`config.mk`:
```
export PLATFORM = ihp-sg13g2
export DESIGN_NAME = input_cmd_scheduler
export DESIGN_NICKNAME = d
export VERILOG_FILES = /design/src/rtl/input_cmd_scheduler.sv
export SDC_FILE = /design/constraint.sdc
export NUM_CORES = 1
export LEC_CHECK = 0
export BUFFER_PORTS_ARGS = -buffer_cell sg13g2_buf_1
export CAP_MARGIN = 20
export CELL_PAD_IN_SITES_DETAIL_PLACEMENT = 1
export CELL_PAD_IN_SITES_GLOBAL_PLACEMENT = 1
export CORE_ASPECT_RATIO = 1.75
export CORE_UTILIZATION = 45
export CTS_BUF_LIST = sg13g2_buf_4 sg13g2_buf_8
export DETAILED_ROUTE_END_ITERATION = 10
export PLACE_DENSITY_LB_ADDON = 0.1
export SYNTH_ARGS = -nofsm -noshare
export SYNTH_HDL_FRONTEND = slang
export SYNTH_SLANG_ARGS = --single-unit
```
`constraint.sdc`:
```
create_clock -name clk_50 -period 1.74 [get_ports clk_50]
set_clock_uncertainty 0.15 [all_clocks]
set_input_delay 0.348 -clock clk_50 [delete_from_list [all_inputs] [get_ports clk_50]]
set_output_delay 0.348 -clock clk_50 [all_outputs]
set_load 0.03 [all_outputs]
```
`src/rtl/input_cmd_scheduler.sv`:
```
// Button front end for the game logic: synchronise, debounce, auto-repeat, and
// round-robin arbitration of move requests onto a single valid/ready command stream.
module input_cmd_scheduler #(
    parameter int BTN_ACTIVE_LOW  = 1,
    parameter int DEBOUNCE_CYCLES = 500000,
    parameter int REPEAT_DELAY    = 15000000,
    parameter int REPEAT_RATE     = 5000000
) (
    input  logic       clk_50,
    input  logic       reset_n,
    input  logic       button_down,
    input  logic       button_rotate,
    input  logic       button_left,
    input  logic       button_right,
    input  logic       cmd_ready,
    output logic       cmd_valid,
    output logic [1:0] cmd_code,
    output logic [3:0] pressed
);

    localparam int DB_W    = $clog2(DEBOUNCE_CYCLES + 1);
    localparam int RPT_MAX = (REPEAT_DELAY > REPEAT_RATE) ? REPEAT_DELAY : REPEAT_RATE;
    localparam int RPT_W   = $clog2(RPT_MAX + 1);

    localparam logic [DB_W-1:0]  DB_LAST    = DB_W'(DEBOUNCE_CYCLES - 1);
    localparam logic [RPT_W-1:0] DELAY_LOAD = RPT_W'(REPEAT_DELAY - 1);
    localparam logic [RPT_W-1:0] RATE_LOAD  = RPT_W'(REPEAT_RATE - 1);
    localparam logic             RAW_IDLE   = (BTN_ACTIVE_LOW != 0);

    typedef enum logic [1:0] {
        RPT_IDLE,
        RPT_DELAY,
        RPT_REPEAT
    } rpt_state_t;

    logic [3:0] raw;
    logic [3:0] stable;
    logic [3:0] set_req;
    logic [3:0] pending;
    logic [3:0] pending_next;
    logic [3:0] grant_mask;
    logic [1:0] ptr;
    logic [1:0] grant_idx;
    logic [1:0] probe;
    logic       load;

    // Bit index doubles as the command code: 0 down, 1 rotate, 2 left, 3 right.
    assign raw     = {button_right, button_left, button_rotate, button_down};
    assign pressed = stable;

    genvar i;
    for (i = 0; i < 4; i++) begin : g_btn
        logic            sync_p0;
        logic            sync_p1;
        logic            level;
        logic            stable_lvl;
        logic            stable_dly;
        logic [DB_W-1:0] db_cnt;

        // Stage p0/p1: two-flop synchroniser, then debounce against the stable level.
        always_ff @(posedge clk_50 or negedge reset_n) begin
            if (!reset_n) begin
                sync_p0    <= RAW_IDLE;
                sync_p1    <= RAW_IDLE;
                stable_lvl <= 1'b0;
                stable_dly <= 1'b0;
                db_cnt     <= '0;
            end else begin
                sync_p0    <= raw[i];
                sync_p1    <= sync_p0;
                stable_dly <= stable_lvl;
                if (level != stable_lvl) begin
                    if (db_cnt == DB_LAST) begin
                        stable_lvl <= level;
                        db_cnt     <= '0;
                    end else begin
                        db_cnt <= db_cnt + 1'b1;
                    end
                end else begin
                    db_cnt <= '0;
                end
            end
        end

        assign level     = sync_p1 ^ RAW_IDLE;
        assign stable[i] = stable_lvl;

        if (i == 1) begin : g_no_rpt
            assign set_req[i] = stable_lvl & ~stable_dly;
        end else begin : g_rpt
            rpt_state_t       state;
            rpt_state_t       state_next;
            logic [RPT_W-1:0] cnt;
            logic [RPT_W-1:0] cnt_next;
            logic             fire;
            logic             press_edge;
            logic             release_edge;

            assign press_edge   = stable_lvl & ~stable_dly;
            assign release_edge = ~stable_lvl & stable_dly;

            always_ff @(posedge clk_50 or negedge reset_n) begin
                if (!reset_n) begin
                    state <= RPT_IDLE;
                    cnt   <= '0;
                end else begin
                    state <= state_next;
                    cnt   <= cnt_next;
                end
            end

            // Release has priority, so a repeat due on the release cycle is dropped.
            always_comb begin
                state_next = state;
                cnt_next   = cnt;
                fire       = 1'b0;
                if (release_edge) begin
                    state_next = RPT_IDLE;
                    cnt_next   = '0;
                end else begin
                    case (state)
                        RPT_IDLE: begin
                            if (press_edge) begin
                                state_next = RPT_DELAY;
                                cnt_next   = DELAY_LOAD;
                            end
                        end
                        RPT_DELAY, RPT_REPEAT: begin
                            if (cnt == '0) begin
                                state_next = RPT_REPEAT;
                                cnt_next   = RATE_LOAD;
                                fire       = 1'b1;
                            end else begin
                                cnt_next = cnt - 1'b1;
                            end
                        end
                        default: begin
                            state_next = RPT_IDLE;
                            cnt_next   = '0;
                        end
                    endcase
                end
            end

            assign set_req[i] = press_edge | fire;
        end
    end

    // Round-robin pick: scanning offsets high to low leaves the nearest pending bit.
    always_comb begin
        load      = (!cmd_valid || cmd_ready) && (|pending);
        grant_idx = ptr;
        probe     = ptr;
        for (int k = 3; k >= 0; k--) begin
            probe = ptr + 2'(k);
            if (pending[probe]) begin
                grant_idx = probe;
            end
        end
        grant_mask   = load ? (4'b0001 << grant_idx) : 4'b0000;
        pending_next = (pending & ~grant_mask) | set_req;
    end

    // Stage p2: pending latch and the output command register.
    always_ff @(posedge clk_50 or negedge reset_n) begin
        if (!reset_n) begin
            pending   <= '0;
            ptr       <= '0;
            cmd_valid <= 1'b0;
            cmd_code  <= '0;
        end else begin
            pending <= pending_next;
            if (load) begin
                cmd_valid <= 1'b1;
                cmd_code  <= grant_idx;
                ptr       <= grant_idx + 2'd1;
            end else if (cmd_valid && cmd_ready) begin
                cmd_valid <= 1'b0;
            end
        end
    end

endmodule

```
# [Yosys cells after proc, flatten, opt, wreduce, memory -nomap -nowiden]
# Index checks and enable logic that the tools add are counted.
[op_classes] addsub=11 order_cmp=4 eq_ne=20 n_shift=1 muxes=56 n_bitwise=24 n_reduce_logical=22
[ops] op="$mux 24" n=9
[ops] op="$mux 19" n=8
[ops] op="$pmux 24 s2" n=3
[ops] op="$add 19x1->19 const B" n=4
[ops] op="$eq 19x19->1 const B" n=4
[ops] op="$logic_not 24->1" n=3
[ops] op="$sub 24x1->24 const B" n=3
[ops] op="$mux 2" n=13
[ops] op="$ne 3x3->1 const B" n=6
[ops] op="$mux 1" n=15
[ops] op="$reduce_and 2->1" n=7
[ops] op="$lt 2x3->1 const B" n=4
[ops] op="$pmux 2 s2" n=3
[ops] op="$not 1->1" n=11
[ops] op="$bmux 1 s2" n=4
[ops] op="$and 1x1->1" n=7
[ops] op="$eq 2x1->1 const B" n=3
[ops] op="$eq 2x2->1 const B" n=3
[ops] op="$logic_not 2->1" n=3
[ops] op="$reduce_or 2->1" n=3
[ops] op="$add 2x1->2 const B" n=2
[ops] op="$add 2x2->2 const B" n=2
[ops] op="$and 4x4->4" n=1
[ops] op="$mux 4" n=1
[ops] op="other kinds (10)" n=16
[totals] regBits=179 out_inout_bits=7 word_cells=168

# [Longest topological paths before layout]
[logic_depth] word_depth=12 ltp_mapped=8

# [Least setup slack after synthesis]
# OpenSTA, ideal clock, no wires.
[synth_path] path_type="register -> register" startpoint="register g_btn[3].g_rpt.cnt[17]" endpoint="register g_btn[3].g_rpt.cnt[13]" arrival_ps=1082 path_slack_ps=389 stages_incl_launch_ff=9 n_path_buf=3 path_cell_list="dfrbpq_1 buf_4 or4_1 buf_1 nor4_2 and2_1 buf_1 o21ai_1 a21o_1"
[synth_via] elab_chain_len=4
[synth_rtl] element="start, declared" line="93" text="logic [RPT_W-1:0] cnt;"
[synth_rtl] element="start signal, assigned" line="108" text="cnt <= cnt_next;"
[synth_rtl] element="$logic_not 24->1" line="129" text="if (cnt == '0) begin"
[synth_rtl] element="$mux 24" line="129"
[synth_rtl] element="$pmux 24 s2" line="121" text="case (state)"
[synth_rtl] element="$mux 24" line="117" text="if (release_edge) begin"
# No other way between the ends.
# A chain may end at the register's enable or synchronous reset.

# [Worst setup path in the final report]
[layout_path] startpoint="register g_btn[0].g_rpt.cnt[20]" endpoint="register g_btn[0].g_rpt.cnt[7]"
[layout_via] elab_chain_len=4
[layout_rtl] element="start, declared" line="93"
[layout_rtl] element="start signal, assigned" line="108"
[layout_rtl] element="$logic_not 24->1" line="129"
[layout_rtl] element="$mux 24" line="129"
[layout_rtl] element="$pmux 24 s2" line="121"
[layout_rtl] element="$mux 24" line="117"
# No other way between the ends.

==> flow_summary.ini <==
[outcome]
status = complete, but fails checks
violations = max-fanout violations

[global_route]
antenna_found_initial = 0
grt_pass1_vias = 7774
grt_pass1_wl_mm = 51.2
grt_max_degree = 17
grt_usage_pct = 8.13
grt-ovfl-total = 0

[floorplanning]
rows = 68
die_w_um = 183
placeableCoreArea_sq_mm = 0.0379
start_util_pct = 45.5
ios = 14
die_y_um = 294
dieArea_sq_mm = 0.0538
tap-cell-count = 0

[power]
total_leakage_power_nw = 1190
vdd_ir_drop_max_mv = 9.11
powerDensity_mw_per_mm2 = 513
p_clk_share_pct = 34.5
power_mw = 9.64
swShare_pct = 16.7
pwr-share-comb_pct = 5.4
p_int_mw = 8.03
p_sw_mw = 1.61
sequentialPowerShare_pct = 60.1

[sta]
drv_fanout = 1
setup_ws_ns = 0.150
slew_violations = 0
fmax_ghz = 0.629
setup_tns_ns = 0
max-slew-margin-rel_pct = 85.5
setup_viol = 0
hold_ws_ns = 0.0415
tightest_slew_ns = 0.364
fin_crit_sh_pct = 91.4
rsz0062_at_grt = false
hold_viol_final = 0
fin_crit_ns = 1.59

[place]
dpl_cell_area_sq_mm = 0.0175
port_buffers = 13
hpwlAfterDp_mm = 23.9
gp_congestion = 0.467
numPlacedInstances = 1079
detailedPlace.worstSlack_ns = 0.167

[finish]
final_cells = 1145
multiInputGateArea_sq_mm = 0.00744
n_antenna_cell = 0
drive_gt1_share_pct = 6.72
final_core_util_pct = 49.6
seq_area_sq_mm = 0.00877
area_growth_pct = 9.00
final_cell_mix = dfrbpq_1, nor2_1, buf_1, o21ai_1, nand2_1
nets = 1141
stdcell_area_sq_mm = 0.0188
final.fill_count = 2531
final_common_cell = dfrbpq_1

[clocking]
clk_pin_slew_worst_paths_ns = 0.03
clockBufferDepth = 3
cts_setup_buffers = 0
cts_tree = done
clk_latency_ns = 0.31
htreeDepth = 5
numClockSinks = 179
cts_buffers = 49
root_buffer = buf_8

[setup_path]
crit_fanout = 6
critPathRequiredTime_ns = 1.77
cp.arrival_ns = 1.62
start_kind = flip-flop
end_kind = flip-flop
crit_type = flip-flop to flip-flop

[synth]
postSynthCellCount = 1061
synth-seq-area-share_pct = 50.9
syn-cell-area_sq_mm = 0.0172
synth_warnings = 1
syn_nets = 1068
synth_ff_type = dfrbpq_1
synth.distinct_cells = 32
synth.avg_cell_area_sq_um = 16.3
synth-seq-cells = 179

[flow_run]
cap_violations = 0

[detailed_routing]
routed_wl_mm = 31.5
viasPerCell = 6.55
drc = 0
route.vias.total = 7501
wl_per_cell_um = 27.5
drt_iter0_drc = 407
drt_first_pass_iters = 4
ant_nets = 0

[min_path]
hold_class = flip-flop to flip-flop
[cells by family after synthesis]
group | count (synthesis) | synth area share, %
AND/OR/NAND/NOR | 471 | 24.9
AO/OA/AOI/OAI | 180 | 10.4
flip-flops | 179 | 50.9
buffers and inverters | 140 | 6.01
XOR/XNOR | 83 | 6.99
multiplexers | 8 | 0.842
[registers in the layout, indices dropped and copies added, names as in the netlist, 2 cells and up]
name               flops
g_btn.db_cnt          76
g_btn.stable_dly       4
g_btn.sync_p0          4
g_btn.g_rpt.cnt       72
pending                4
g_btn.g_rpt.state      6
g_btn.stable_lvl       4
g_btn.sync_p1          4
cmd_code               2
ptr                    2
[cell usage after synthesis (20+ instances only)]
library cell | count | area [sq um]
dfrbpq_1 | 179 | 8770
nor2_1 | 124 | 900
o21ai_1 | 81 | 735
nand2_1 | 70 | 508
buf_1 | 69 | 501
a21oi_1 | 49 | 445
inv_1 | 49 | 267
nand3_1 | 47 | 426
nor3_1 | 42 | 381
xnor2_1 | 42 | 610
xor2_1 | 41 | 595
nand4_1 | 37 | 403
nor4_1 | 32 | 348
a21o_1 | 27 | 343
and2_1 | 20 | 181
[timing repair]
| action | CTS | global route |
|---|---|---|
| hold buffers | 4 | 0 |
| resized for setup | 0 | 0 |
| hold endpoints to repair | 4 | 0 |
[power by group through the flow]
stage          logic, mW  clock network [mW]  registers [mW]
2_1_floorplan      0.333                   0            5.84
4_1_cts            0.526                3.37            5.80
6_report           0.517                3.33            5.80
3_3_place_gp       0.512                   0            5.85
5_1_grt            0.572                3.57            5.81
3_5_place_dp       0.513                   0            5.85
[cell type report]
| type | count | area share (%) |
|---|---|---|
| Inverter | 49 | 1.42 |
| Clock buffer | 49 | 6.15 |
| Clock inverter | 13 | 0.376 |
| Multi-Input combinational cell | 742 | 39.6 |
| Sequential cell | 179 | 46.7 |
| Timing Repair Buffer | 113 | 5.82 |
[worst max-delay path: stages, from the launching register on]
cell and delay, ns:
dfrbpq_1 0.21, nor4_1 0.32, nand4_1 0.24, o21ai_1 0.17, buf_1 0.19, a21o_1 0.11, a22oi_1 0.06
[layer usage]
layer   global-route usage (%)  vias to the layer above  wire, um
Metal1                       -                     3946         -
Metal2                    24.9                     3509     20800
Metal3                    9.37                       46     10400
Metal4                  0.0921                        0       301
Metal5                       0                        -         0
[final timing paths]
check	endpoint	startpoint	slack [ns]	depth (start not counted)
max	g_btn[0].g_rpt.cnt[7]$_DFFE_PN0P_	g_btn[0].g_rpt.cnt[20]$_DFFE_PN0P_	0.15	6
min reg2reg	g_btn[1].sync_p1$_DFF_PN1_	g_btn[1].sync_p0$_DFF_PN1_	0.04	0
max reg2reg	g_btn[0].g_rpt.cnt[7]$_DFFE_PN0P_	g_btn[0].g_rpt.cnt[20]$_DFFE_PN0P_	0.15	6
min	g_btn[1].sync_p1$_DFF_PN1_	g_btn[1].sync_p0$_DFF_PN1_	0.04	0
max in group asynchronous	g_btn[2].db_cnt[8]$_DFF_PN0_	reset_n	0.65	3
min in group asynchronous	g_btn[1].db_cnt[13]$_DFF_PN0_	reset_n	0.42	2
Power figures use the tool's default switching activity.
